**src/rtl/clock_time_counter.sv**
```systemverilog
// ============================================================================
// clock_time_counter
// ----------------------------------------------------------------------------
// Timekeeping core for the digital clock. It divides clk down to a 1 Hz tick
// and keeps a 24-hour time of day (00:00:00 - 23:59:59). Hours and minutes can
// be set by hand from push-button pulses while in SET mode.
//
// Parameters:
//   CLK_HZ   - input clock frequency; one second spans CLK_HZ cycles
//   PRESC_W  - prescaler width; 2**PRESC_W must exceed CLK_HZ-1
//
// Ports:
//   clk       in   system clock
//   reset     in   synchronous, active-high reset
//   run_en    in   1 = time advances, 0 = paused (RUN only)
//   set_mode  in   1 = SET mode, 0 = RUN mode
//   inc_hour  in   one-cycle pulse, hours+1 (SET only)
//   inc_min   in   one-cycle pulse, minutes+1 (SET only)
//   hours     out  0-23, binary
//   minutes   out  0-59, binary
//   seconds   out  0-59, binary
//   sec_tick  out  one-cycle pulse coincident with each seconds update
//   day_roll  out  one-cycle pulse when the time wraps to 00:00:00
// ============================================================================
module clock_time_counter #(
    parameter int CLK_HZ  = 50_000_000,
    parameter int PRESC_W = 26
) (
    input  logic       clk,
    input  logic       reset,
    input  logic       run_en,
    input  logic       set_mode,
    input  logic       inc_hour,
    input  logic       inc_min,
    output logic [4:0] hours,
    output logic [5:0] minutes,
    output logic [5:0] seconds,
    output logic       sec_tick,
    output logic       day_roll
);

    localparam logic ST_RUN = 1'b0;
    localparam logic ST_SET = 1'b1;

    localparam logic [PRESC_W-1:0] LP_PRESC_TC = PRESC_W'(CLK_HZ - 1);

    logic               r_state;
    logic [PRESC_W-1:0] r_presc;
    logic [4:0]         r_hours;
    logic [5:0]         r_minutes;
    logic [5:0]         r_seconds;
    logic               r_sec_tick;
    logic               r_day_roll;

    logic               w_state_next;
    logic               w_presc_tc;
    logic               w_sec_wrap;
    logic               w_min_wrap;
    logic               w_hour_wrap;

    // The mode applied on an edge is the next state, so a switch into SET on
    // a terminal-count cycle suppresses that tick and clears seconds at once.
    always_comb begin
        w_state_next = r_state;
        case (r_state)
            ST_RUN:  if (set_mode)  w_state_next = ST_SET;
            ST_SET:  if (!set_mode) w_state_next = ST_RUN;
            default: w_state_next = ST_RUN;
        endcase
    end

    assign w_presc_tc  = (r_presc   == LP_PRESC_TC);
    assign w_sec_wrap  = (r_seconds == 6'd59);
    assign w_min_wrap  = (r_minutes == 6'd59);
    assign w_hour_wrap = (r_hours   == 5'd23);

    always_ff @(posedge clk) begin
        if (reset) begin
            r_state    <= ST_RUN;
            r_presc    <= '0;
            r_hours    <= '0;
            r_minutes  <= '0;
            r_seconds  <= '0;
            r_sec_tick <= 1'b0;
            r_day_roll <= 1'b0;
        end else begin
            r_state    <= w_state_next;
            r_sec_tick <= 1'b0;
            r_day_roll <= 1'b0;

            if (w_state_next == ST_SET) begin
                // Holding the prescaler at zero makes the first tick after
                // leaving SET land exactly one full second later.
                r_presc   <= '0;
                r_seconds <= '0;
                if (inc_hour) begin
                    r_hours <= w_hour_wrap ? '0 : r_hours + 5'd1;
                end
                if (inc_min) begin
                    r_minutes <= w_min_wrap ? '0 : r_minutes + 6'd1;
                end
            end else if (run_en) begin
                if (w_presc_tc) begin
                    r_presc    <= '0;
                    r_sec_tick <= 1'b1;
                    if (w_sec_wrap) begin
                        r_seconds <= '0;
                        if (w_min_wrap) begin
                            r_minutes <= '0;
                            if (w_hour_wrap) begin
                                r_hours    <= '0;
                                r_day_roll <= 1'b1;
                            end else begin
                                r_hours <= r_hours + 5'd1;
                            end
                        end else begin
                            r_minutes <= r_minutes + 6'd1;
                        end
                    end else begin
                        r_seconds <= r_seconds + 6'd1;
                    end
                end else begin
                    r_presc <= r_presc + PRESC_W'(1);
                end
            end
        end
    end

    assign hours    = r_hours;
    assign minutes  = r_minutes;
    assign seconds  = r_seconds;
    assign sec_tick = r_sec_tick;
    assign day_roll = r_day_roll;

endmodule

```
**config.mk**
```make
export PLATFORM = ihp-sg13g2
export DESIGN_NAME = clock_time_counter
export DESIGN_NICKNAME = d
export VERILOG_FILES = /design/src/rtl/clock_time_counter.sv
export SDC_FILE = /design/constraint.sdc
export NUM_CORES = 1
export LEC_CHECK = 0
export CORE_UTILIZATION = 30
export CTS_BUF_LIST = sg13g2_buf_4
export CTS_CLUSTER_DIAMETER = 80
export CTS_CLUSTER_SIZE = 7
export DETAILED_ROUTE_END_ITERATION = 12
export DONT_BUFFER_PORTS = 1
export GPL_TIMING_DRIVEN = 0
export HOLD_SLACK_MARGIN = 0.05
export SYNTH_ARGS = -nofsm -noshare
export SYNTH_HDL_FRONTEND = slang
export SYNTH_SLANG_ARGS = --single-unit
```
**constraint.sdc**
```tcl
create_clock -name clk -period 3.9 [get_ports clk]
set_input_delay 0.195 -clock clk [delete_from_list [all_inputs] [get_ports clk]]
set_output_delay 0.195 -clock clk [all_outputs]
set_load 0.005 [all_outputs]
```
======== After elaboration in Yosys (flattened, before gate mapping) ========
Index checks and enable logic that the tools add are counted.
word-level totals
  bits in registers ....................... 45
  input port bits ......................... 6
  output and inout bits ................... 19
  logic and storage cells ................. 48
cells by class
  $add $sub $neg .......................... 4
  equality and inequality tests ........... 6
  mux-type cells .......................... 18
  bitwise logic cells ..................... 4
  reductions and logical operators ........ 10
operators by type and width
  operator               number
  $mux 6                 7
  $mux 5                 7
  $add 26x1->26 const B  1
  $eq 26x26->1 const B   1
  $mux 26                1
  $add 6x1->6 const B    2
  $eq 6x6->1 const B     2
  $reduce_bool 2->1      4
  $reduce_or 6->1        1
  $add 5x1->5 const B    1
  $eq 5x5->1 const B     1
  $reduce_and 5->1       1
  $ne 2x2->1 const B     2
  $not 1->1              4
  $reduce_and 4->1       1
  $mux 1                 3
  $reduce_or 3->1        1
  $reduce_and 2->1       1
  $reduce_or 2->1        1

======== Depth between registers and ports, before layout ========
Gate-level depths: netlist of run 1.
  depth in word-level cells ............... 7
  mapped depth ............................ 7
  mapped depth without buffers ............ 6

======== Worst setup path after synthesis of run 1 ========
No wires, ideal clock.
  path kind ............................... register to register
  start ................................... reg r_presc[0]
  end ..................................... reg r_presc[23]
  setup time .............................. 0.120 ns
  arrival ................................. 1.274 ns
  data required time ...................... 3.780 ns
  setup slack ............................. 2.506 ns
  cell stages (with the launch flop) ...... 8
  buffers on the path ..................... 1
  period minus slack after synthesis ...... 1.394 ns
  cell sequence ........................... dfrbpq_1 -> nand4_1 -> nor4_2 -> and4_1 -> buf_8 -> nand4_1 -> xor2_1 -> nor2_2
between the ends
  cells in the longest elaborated chain, start to end .. 2
  elaborated cells on any way between the ends .. 3
  classes of those cells .................. add/sub: 1; eq/ne: 1; mux: 1
ends and longest elaborated chain
  item                                                  RTL line  RTL
  from (decl)                                           48        logic [PRESC_W-1:0] r_presc;
  from (signal assigned)                                123       r_presc <= r_presc + PRESC_W'(1);
  $add 26x1->26 / $eq 26x26->1 (equally long branches)  123, 72
  $mux 26 *                                             103       if (w_presc_tc) begin
Every way passes the cells marked *; elsewhere a longest branch is shown, timed or not.
A chain may end at the register's enable or synchronous reset.

======== Final worst setup path of run 1 ========
  start ................................... reg r_presc[1]
  end ..................................... reg r_minutes[4] (netlist: minutes[4])
between the ends
  cells in the longest elaborated chain, start to end .. 3
ends and longest elaborated chain
  item                         RTL line  RTL
  $eq 26x26->1                 72        assign w_presc_tc = (r_presc == LP_PRESC_TC);
  $reduce_bool 2->1 (no line)  --
  $reduce_and 4->1 (no line)   --
  to (signal assigned)         100       r_minutes <= w_min_wrap ? '0 : r_minutes + 6'd1;
  to (signal assigned)         117       r_minutes <= r_minutes + 6'd1;
  to (decl)                    50        logic [5:0] r_minutes;
No other way between the ends.

==> metrics.yaml, run 1 <==
sta:
  drv_slew: 0
  drv_fanout: 0
  hold_violations: 0
  fin_ws_ns: 2.29
  setup-tns-final_ns: 0
  rsz0062_at_grt: "no"
  max_slew_margin_pct: 88.8
  period_share_pct: 41.3
  tightestPinTransition_ns: 0.281
  post-route-min-period_ns: 1.61
  holdWs_ns: 0.0926
  fmax_mhz: 621
  final-setup-viol-count: 0
  clock_skew_ns: 0.00403
setup_path:
  worstRegToRegCells: 6
  path_cells: "nand4_1 > nor4_2 > nand4_1 > a21oi_2 > nand3_1 > a221oi_1"
  end_kind: "register"
  crit_fanout: 4
  crit_path_top_delay_cell: "nand4_1"
  slowest_delay_ns: 0.29
  path_common_cell: "nand4_1"
  crit_path_start_kind: "register"
  path_class: "reg2reg"
  arrival_ns: 1.70
  critPathRequiredTime_ns: 3.98
finish:
  fill_cells: 867
  antennaDiodeCount: 0
  mostFrequentLayoutCells: "45 x dfrbpq_1, 45 x tiehi, 39 x nor2_1"
  nets: 306
  finalNonFillerCells: 301
  post-route-util_pct: 35.0
  area_growth_pct: 11.9
  drive_above_1_share_pct: 5.32
power_and_ir_drop:
  switching_share_pct: 13.6
  pwr-share-seq_pct: 75.6
  powerDensity_nw_per_um2: 179
  p_int_mw: 0.718
  switchingPower_mw: 0.113
  comb_power_share_pct: 2.0
  p_leak_nw: 548
  clkPwrFrac_pct: 22.4
  ir_drop_mv: 1.75
synthesis:
  synth-seq-area-share_pct: 53.1
  synth_warnings: 1
  yosys-mux-area-fraction_pct: 1.31
  synth_compound_area_share_pct: 5.46
  synthXorXnorAreaFrac_pct: 9.79
  syn_inst: 241
  synth-seq-cells: 45
  syn_area_um2: 4150
  synth_comb_area_leader: "simple AND/OR/NAND/NOR gates"
  syn_avg_cell_area_um2: 17.2
  synth-simple-area-share_pct: 26.9
  post_synth_num_cell_types: 32
clock_tree:
  cts-root-buf: "buf_4"
  cts_inserted_buffers: 9
  hold_buffers: 0
  cts_buffer_depth: 2
  clkLatencyLatePin_ns: 0.22
  clkSinkCount: 45
  htree_levels: 3
  tritoncts: "built"
  cts_setup_buffers: 0
  cts.repair.resized: 0
  clk_pin_slew_ns: 0.04
run:
  maxCapViolations: 0
routing:
  drt_wl_total_um: 6190
  drt_iter0_markers: 53
  drt-pass1-iter-count: 4
  wire_per_inst_um: 20.6
  viasPerCell: 5.54
  via_count: 1667
  postRouteAntennaNets: 0
  drc_errors: 0
die:
  ios: 25
  core-area_um2: 13300
  fp.dieArea_um2: 23300
  die_x_um: 153
  die_y_um: 153
  tapCellCount: 0
  initial_core_util_pct: 31.2
  row_count: 30
global_routing:
  grt_max_degree: 9
  grt-ovfl-total: 0
  grt_use_total_pct: 3.81
  grt_pass1_wl_um: 10200
  antenna_found_initial: 0
  grt_pass1_vias: 1685
place:
  placedCellCount: 289
  gp_congestion: 0.456
  dp_slack_ns: 2.26
  port_buffers: 0
  dpl.hpwl_um: 4910
min_path:
  hp-class: "in2reg"
  min_path_cells: 2
run_status:
  outcome: "finished clean"
[worst paths after layout]
check / slack [ns] / startpoint / end
hold / removal: 0.09 / run_en / r_presc[0]$_SDFFE_PP0P_
setup reg to reg: 2.29 / r_presc[1]$_SDFFE_PP0P_ / minutes[4]$_SDFFE_PP0P_
hold reg to reg: 0.33 / r_presc[19]$_SDFFE_PP0P_ / r_presc[19]$_SDFFE_PP0P_
setup / recovery: 2.29 / r_presc[1]$_SDFFE_PP0P_ / minutes[4]$_SDFFE_PP0P_
[synth_stat cells]
cell	instances	area share, %
o21ai_1	7	1.5
xor2_1	15	5.2
a21oi_2	1	0.35
and3_2	1	0.31
nor2_1	39	6.8
or4_1	4	1.4
and3_1	4	1.2
buf_8	1	0.57
nand2b_1	3	0.66
nand3b_1	1	0.31
nand3_1	9	2.0
nand2_1	24	4.2
xnor2_1	13	4.5
nand4_1	9	2.4
tiehi	1	0.17
nor4_1	1	0.26
or2_1	2	0.44
nor2b_1	3	0.66
mux2_1	3	1.3
a22oi_1	1	0.26
buf_2	1	0.22
a21oi_1	12	2.6
dfrbpq_1	45	53
a221oi_1	2	0.70
and2_1	4	0.87
or3_1	2	0.61
nor4_2	2	1.0
nor2_2	1	0.26
and4_1	5	1.7
buf_1	5	0.87
nor3_1	8	1.7
inv_1	12	1.6
[registers in the layout (all words and copies together), names as in the netlist]
register / flops
sec_tick: 1
minutes: 6
hours: 5
r_presc: 26
seconds: 6
day_roll: 1
[layout make-up]
class | count | area (µm²) | share of cell area, %
buffer | 7 | 68.9 | 1.48
clock buffer | 9 | 131 | 2.81
clock inverter | 3 | 16.3 | 0.352
inverter | 12 | 65.3 | 1.41
multi-input combinational | 176 | 1800 | 38.8
sequential | 45 | 2200 | 47.5
tie | 45 | 327 | 7.03
timing repair buffer | 4 | 29.0 | 0.625
[stage by stage]
| stage | power [mW] | area (µm²) |
|---|---|---|
| final | 0.831 | 4640 |
| after global routing | 0.858 | 4640 |
| after CTS | 0.837 | 4640 |
| after detailed placement | 0.653 | 4500 |
| after global placement | 0.652 | 4470 |
| after floorplan | 0.649 | 4470 |
[worst max-delay path, delay by kind of cell, from the launching register on]
kind	cells	cell delay, ns
flops	1	0.23
simple gates	4	0.93
compound gates	2	0.32
[power by group through the flow]
stage / Clock (mW) / Sequential, mW / Combinational (mW)
3_5_place_dp: 0 / 0.636 / 0.0164
4_1_cts: 0.193 / 0.628 / 0.0164
2_1_floorplan: 0 / 0.636 / 0.0130
6_report: 0.186 / 0.628 / 0.0169
3_3_place_gp: 0 / 0.636 / 0.0152
5_1_grt: 0.211 / 0.627 / 0.0199
[cell families (layout without fill, tap and decap cells)]
| kind of cell | count (synthesis) | in the layout |
|---|---|---|
| simple gates | 122 | 122 |
| flops | 45 | 45 |
| xor+xnor | 28 | 28 |
| compound gates | 23 | 23 |
| buf+inv | 19 | 35 |
| mux | 3 | 3 |
| other cells | 1 | 45 |
[metal layers]
layer / routed length [µm] / global-route usage, % / up-vias
Metal2: 3530 / 9.77 / 733
Metal1: - / - / 922
Metal5: 0 / 0 / -
Metal4: 40 / 0 / 0
Metal3: 2620 / 5.92 / 12
(Power assumes the default switching activity.)
==> inputs of run 2 (changes only) <==
Settings changed: ABC_AREA set to 1.
Clock period 3.9 ns to 1.6 ns, I/O delays scaled along.
==> run 2 against run 1 <==
First-iteration DRC count grew 70%. Sequential power up 140%. Routed wire length is 21% higher. Die area increased by 2.0%. Flip-flop and latch count stayed put. Worst hold slack got worse by 0.024 ns.
==> metrics.yaml, run 2 <==
run_status:
  outcome: "finished clean"  # unchanged
setup_path:
  path_cells: "nand2_1 > nor2_2 > nand3_1 > buf_4 > nor3_2 > nand4_1 > nor3_2 > nand2_2 > nor2_2 > nand2_2 > a21oi_2"  # was nand4_1 > nor4_2 > nand4_1 > a21oi_2 > nand3_1 > a221oi_1
  r2r-end: "r_presc[23]$_SDFFE_PP0P_"  # was minutes[4]$_SDFFE_PP0P_
  slowest_delay_ns: 0.21  # was 0.29 ns
  worst-r2r-setup-slack_ns: 0.07  # was 2.29 ns
  crit_fanout: 5  # was 4
  critPathRequiredTime_ns: 1.71  # was 3.98 ns
  arrival_ns: 1.64  # was 1.70 ns
  critPathBufInv: 1  # was 0
  end_kind: "register"  # unchanged
  crit_path_top_delay_cell: "dfrbpq_1"  # was nand4_1
  path_class: "reg2reg"  # unchanged
  r2r-start: "r_presc[0]$_SDFFE_PP0P_"  # was r_presc[1]$_SDFFE_PP0P_
  worstRegToRegCells: 11  # was 6
  cp_top_family: "simple AND/OR/NAND/NOR gates"  # unchanged
  crit_path_start_kind: "register"  # unchanged
die:
  core-area_um2: 13900  # was 13,300 µm²
  initial_core_util_pct: 30.7  # was 31.2%
  ios: 25  # unchanged
  die_x_um: 154  # was 153 µm
  row_count: 31  # was 30
  die_y_um: 154  # was 153 µm
  fp.dieArea_um2: 23800  # was 23,300 µm²
  tapCellCount: 0  # unchanged
sta:
  max_slew_margin_pct: 89.8  # was 88.8%
  hold_violations: 0  # unchanged
  period_share_pct: 95.7  # was 41.3%
  clock_skew_ns: 0.00560  # was 0.00403 ns
  post-route-min-period_ns: 1.53  # was 1.61 ns
  holdWs_ns: 0.0681  # was 0.0926 ns
  drv_slew: 0  # unchanged
  rsz0062_at_grt: "yes"  # was no
  drv_fanout: 0  # unchanged
  fmax_mhz: 653  # was 621 MHz
  tightestPinTransition_ns: 0.256  # was 0.281 ns
  final-setup-viol-count: 0  # unchanged
power_and_ir_drop:
  p_leak_nw: 554  # was 548 nW
  ir_drop_mv: 3.93  # was 1.75 mV
  powerDensity_nw_per_um2: 404  # was 179 nW/µm²
synthesis:
  yosysMostFrequentCell: "dfrbpq_1"  # unchanged
  syn_inst: 292  # was 241
  syn_avg_cell_area_um2: 14.6  # was 17.2 µm²
  post_synth_num_cell_types: 23  # was 32
  synth_common_cells: "45 x dfrbpq_1, 44 x inv_1, 44 x nor2_1, 33 x nor3_1, 30 x nand2_1"  # was 45 x dfrbpq_1, 39 x nor2_1, 24 x nand2_1, 15 x xor2_1, 13 x xnor2_1
  syn_area_um2: 4260  # was 4150 µm²
  yosysTopAreaCellShare_pct: 51.8  # was 53.1%
  synth-seq-area-share_pct: 51.8  # was 53.1%
  synth-seq-cells: 45  # unchanged
  ys_top_cells_by_area: "dfrbpq_1 52%, nor2_1 7.5%, nor3_1 7.0%, inv_1 5.6%, nand2_1 5.1%"  # was dfrbpq_1 53%, nor2_1 6.8%, xor2_1 5.2%, xnor2_1 4.5%, nand2_1 4.2%
  synth_top_area_cell: "dfrbpq_1"  # unchanged
  synth_warnings: 1  # unchanged
  synth_flop_cell: "dfrbpq_1"  # unchanged
global_routing:
  grt_max_degree: 9  # unchanged
  antenna_found_initial: 0  # unchanged
  grt_pass1_wl_um: 11800  # was 10,200 µm
  grt_use_total_pct: 4.36  # was 3.81%
  grt_pass1_vias: 2013  # was 1,685
  grt-ovfl-total: 0  # unchanged
min_path:
  hold_end: "r_presc[1]$_SDFFE_PP0P_"  # was r_presc[0]$_SDFFE_PP0P_
  min_path_cells: 4  # was 2
  hp-class: "in2reg"  # unchanged
  min_from: "run_en"  # unchanged
routing:
  via_count: 2081  # was 1,667
  wire_per_inst_um: 19.6  # was 20.6 µm
  drt-pass1-iter-count: 6  # was 4
  drt_wl_total_um: 7470  # was 6190 µm
  postRouteAntennaNets: 0  # unchanged
  drc_errors: 0  # unchanged
  routedLengthmetal2_um: 3850  # was 3530 µm
  drt_iter0_markers: 90  # was 53
  viasPerCell: 5.46  # was 5.54
  wl_metal4_um: 179  # was 40 µm
  wl_metal3_um: 3440  # was 2620 µm
clock_tree:
  tritoncts: "built"  # unchanged
  cts-root-buf: "buf_4"  # unchanged
  clk_pin_slew_ns: 0.05  # was 0.04 ns
  clkSinkCount: 45  # unchanged
  cts_inserted_buffers: 9  # unchanged
  cts_buffer_depth: 2  # unchanged
  clkLatencyLatePin_ns: 0.23  # was 0.22 ns
  htree_levels: 3  # unchanged
place:
  gp_congestion: 0.470  # was 0.456
  port_buffers: 0  # unchanged
  dpl-instance-area_um2: 4600  # was 4500 µm²
  dpl.hpwl_um: 5530  # was 4910 µm
finish:
  top_register: "r_presc"  # unchanged
  drive_above_1_share_pct: 10.8  # was 5.32%
  area_growth_pct: 19.2  # was 11.9%
  mostFrequentLayoutCells: "45 x inv_1, 45 x tiehi, 42 x nor2_1"  # was 45 x dfrbpq_1, 45 x tiehi, 39 x nor2_1
  fill_cells: 943  # was 867
  antennaDiodeCount: 0  # unchanged
  largest_reg_flops: 26  # unchanged
  nets: 386  # was 306
  final_area_um2: 5080  # was 4640 µm²
run:
  maxCapViolations: 0  # unchanged
run 2: cell count changes in the layout (fill, tap and decap cells not counted), moves of 5 or more:
cell,previous run,this run
xnor2_1,13,4
nand2_2,0,11
dlygate4sd3_1,0,5
xor2_1,15,1
nor3_1,8,32
buf_1,9,26
nand4_1,9,14
nand3_1,9,14
inv_1,15,45
and4_1,5,0
nor2b_1,3,10
run 2: worst max-delay path by stage:
stage | to | start | cells past startpoint | slack [ns]
after floorplan | r_presc[22]$_SDFFE_PP0P_ | r_presc[1]$_SDFFE_PP0P_ | 11 | 0.24
after global placement | hours[0]$_SDFFE_PP0P_ | r_presc[21]$_SDFFE_PP0P_ | 10 | -0.15
after detailed placement | hours[0]$_SDFFE_PP0P_ | r_presc[21]$_SDFFE_PP0P_ | 10 | -0.14
after CTS | minutes[1]$_SDFFE_PP0P_ | r_presc[19]$_SDFFE_PP0P_ | 12 | 0.003
after global routing | r_presc[25]$_SDFFE_PP0P_ | r_presc[1]$_SDFFE_PP0P_ | 11 | -0.05
final | r_presc[23]$_SDFFE_PP0P_ | r_presc[0]$_SDFFE_PP0P_ | 11 | 0.07
run 2: kinds of logic after synthesis:
kind of cell              share of synthesized area (%)
other                                             0.170
buffers and inverters                              5.97
AOI/OAI and AO/OA                                  5.24
xor gates and xnor gates                           1.70
and+or+nand+nor                                    35.2
DFF                                                51.8
run 2: layout make-up:
class | instances | area (µm²) | share of cell area, %
clock inverters | 3 | 16.3 | 0.322
flip-flops and latches | 45 | 2210 | 43.6
tie cells | 45 | 327 | 6.43
inverters | 44 | 243 | 4.79
plain buffers | 2 | 14.5 | 0.286
multi-input cells | 200 | 1830 | 36.1
repair buffers | 33 | 303 | 5.97
clock buffers | 9 | 131 | 2.57
run 2: timing repair:
item                       4_1_cts  5_1_grt
gates resized for setup          2       14
pin swaps                        2       12
setup endpoints to repair       16       21
hold buffers                     5        0
setup buffers                    2       23
hold endpoints to repair         7        0
run 2: report_power, final:
part,internal [mW],switching [mW]
Combinational,0.0210,0.0397
Sequential,1.53,0.00515
Clock,0.212,0.244
run 2: routing by layer:
metal	up-vias	global-route usage (%)	share of wire, %
Metal5	-	0	0
Metal4	0	0	2.4
Metal3	38	7.72	46
Metal1	1131	-	-
Metal2	912	9.93	52
run 2: tightest hold or removal path, cell delays in order:
cell and delay [ns]:
nand2_1 0.04, inv_1 0.05, nor2_1 0.06, nor3_1 0.03
run 2: stage by stage:
stage                     util, %  power (mW)  setup TNS [ns]  worst slack (ns)  std cells
final                        36.5        2.05               0            0.0689        381
after global routing         36.5        2.13          -0.199           -0.0479        381
after CTS                    34.9        2.06               0           0.00310        358
after detailed placement     33.1        1.60          -0.927            -0.142        339
after global placement       33.0        1.59          -0.994            -0.154        336
after floorplan                 -        1.58               0             0.238        336
==> inputs of run 3 (changes only) <==
Settings changed: ABC_CLOCK_PERIOD_IN_PS set to 1600, HOLD_SLACK_MARGIN 0.05 to 0.1.
==> run 3 against run 2 <==
Utilization is 0.27 points lower. Sequential share of layout area is 0.33 points higher. Non-clock buffer count is 2 lower. Global-route usage hardly changed. Power is 0.28% lower. Fmax hardly changed. Register-to-register slack hardly changed. Largest power group unchanged.
==> metrics.yaml, run 3 (synthesis results as in run 2) <==
finish:
  mostFrequentLayoutCells: "45 x inv_1, 45 x tiehi, 43 x nor2_1"  # was 45 x inv_1, 45 x tiehi, 42 x nor2_1
  fill_cells: 943  # unchanged
  antennaDiodeCount: 0  # unchanged
  largest_reg_flops: 26  # unchanged
  area_growth_pct: 18.3  # was 19.2%
  drive_above_1_share_pct: 10.3  # was 10.8%
  nets: 384  # was 386
  top_register: "r_presc"  # unchanged
  post-route-util_pct: 36.3  # was 36.5%
place:
  dp_slack_ns: -0.142  # unchanged
  dpl.hpwl_um: 5530  # unchanged
  port_buffers: 0  # unchanged
  gp_congestion: 0.470  # unchanged
routing:
  postRouteAntennaNets: 0  # unchanged
  wire_per_inst_um: 19.6  # about the same
  viasPerCell: 5.49  # was 5.46
  drt_wl_total_um: 7420  # was 7470 µm
  drt-pass1-iter-count: 4  # was 6
  drc_errors: 0  # unchanged
  drt_iter0_markers: 79  # was 90
  via_count: 2081  # unchanged
power_and_ir_drop:
  powerDensity_nw_per_um2: 405  # was 404 nW/µm²
  p_leak_nw: 556  # was 554 nW
  power_mw: 2.04  # was 2.05 mW
  ir_drop_mv: 4.56  # was 3.93 mV
setup_path:
  crit_fanout: 5  # unchanged
  worstRegToRegCells: 11  # unchanged
  path_class: "reg2reg"  # unchanged
  critPathRequiredTime_ns: 1.71  # about the same
  crit_path_start_kind: "register"  # unchanged
  end_kind: "register"  # unchanged
  arrival_ns: 1.64  # about the same
clock_tree:
  cts-root-buf: "buf_4"  # unchanged
  cts_buffer_depth: 2  # unchanged
  clkSinkCount: 45  # unchanged
  tritoncts: "built"  # unchanged
  clk_pin_slew_ns: 0.05  # about the same
  htree_levels: 3  # unchanged
  clkLatencyLatePin_ns: 0.23  # about the same
  cts_inserted_buffers: 9  # unchanged
sta:
  drv_slew: 0  # unchanged
  hold_violations: 0  # unchanged
  fmax_mhz: 653  # about the same
  final-setup-viol-count: 0  # unchanged
  tightestPinTransition_ns: 0.240  # was 0.256 ns
  max_slew_margin_pct: 90.4  # was 89.8%
  fin_ws_ns: 0.0690  # was 0.0689 ns
  drv_fanout: 0  # unchanged
  clock_skew_ns: 0.00667  # was 0.00560 ns
  setup-tns-final_ns: 0  # unchanged
  period_share_pct: 95.7  # about the same
  post-route-min-period_ns: 1.53  # about the same
  rsz0062_at_grt: "yes"  # unchanged
global_routing:
  grt_pass1_wl_um: 11700  # was 11,800 µm
  antenna_found_initial: 0  # unchanged
  grt_pass1_vias: 2004  # was 2,013
  grt_max_degree: 9  # unchanged
  grt_use_total_pct: 4.32  # was 4.36%
  grt-ovfl-total: 0  # unchanged
run:
  maxCapViolations: 0  # unchanged
die:
  core-area_um2: 13900  # unchanged
  die_x_um: 154  # unchanged
  initial_core_util_pct: 30.7  # unchanged
  ios: 25  # unchanged
  die_y_um: 154  # unchanged
  tapCellCount: 0  # unchanged
  fp.dieArea_um2: 23800  # unchanged
  row_count: 31  # unchanged
min_path:
  hp-class: "in2reg"  # unchanged
  min_path_cells: 3  # was 4
run_status:
  outcome: "finished clean"  # unchanged
run 3: path summary, 6_finish.rpt:
check	start	end	slack [ns]
max reg2reg	r_presc[0]$_SDFFE_PP0P_	r_presc[23]$_SDFFE_PP0P_	0.07
max	r_presc[0]$_SDFFE_PP0P_	r_presc[23]$_SDFFE_PP0P_	0.07
min reg2reg	r_presc[6]$_SDFFE_PP0P_	r_presc[6]$_SDFFE_PP0P_	0.31
min	set_mode	hours[2]$_SDFFE_PP0P_	0.14
run 3: power by group:
group	internal, mW	switching (mW)	total (mW)
Sequential	1.53	0.00514	1.53
Clock	0.212	0.242	0.455
Combinational	0.0181	0.0388	0.0569
Total	1.76	0.286	2.04
run 3: worst max-delay path, stage by stage (launching register included):
cell and delay (ns):
dfrbpq_1 0.21, nand2_1 0.07, nor2_2 0.07, nand3_1 0.08
buf_4 0.10, nor3_2 0.14, nand4_1 0.19, nor3_2 0.21
nand2_2 0.12, nor2_2 0.09, nand2_2 0.07, a21oi_2 0.06
run 3: layout make-up:
| cell class | count | area (µm²) | share of cell area, % |
|---|---|---|---|
| clock buffers | 9 | 131 | 2.59 |
| clock inverters | 3 | 16.3 | 0.324 |
| multi-input cells | 200 | 1830 | 36.3 |
| flip-flops and latches | 45 | 2210 | 43.9 |
| repair buffers | 31 | 269 | 5.33 |
| plain buffers | 2 | 14.5 | 0.288 |
| inverters | 44 | 243 | 4.83 |
| tie cells | 45 | 327 | 6.48 |
run 3: metal layers:
metal   track usage, %  part of all wire (%)  wire length, µm
Metal2            9.81                    51             3790
Metal3            7.67                    46             3440
Metal4               0                   2.5              182
Metal5               0                     0                0
run 3: timing repair:
action | in CTS | in global routing
pin swaps | 2 | 12
hold endpoints to repair | 11 | 0
endpoints found under the setup margin | 16 | 20
setup buffers | 2 | 23
hold buffers | 3 | 0
resized for setup | 2 | 12
run 3: through the flow:
| stage | std cells | hold WS, ns | area (µm²) |
|---|---|---|---|
| 3_3_place_gp | 336 | 0.216 | 4580 |
| 6_report | 379 | 0.137 | 5040 |
| 4_1_cts | 356 | 0.111 | 4820 |
| 5_1_grt | 379 | 0.110 | 5040 |
| 3_5_place_dp | 339 | 0.216 | 4600 |
| 2_1_floorplan | 336 | 0.205 | 4580 |
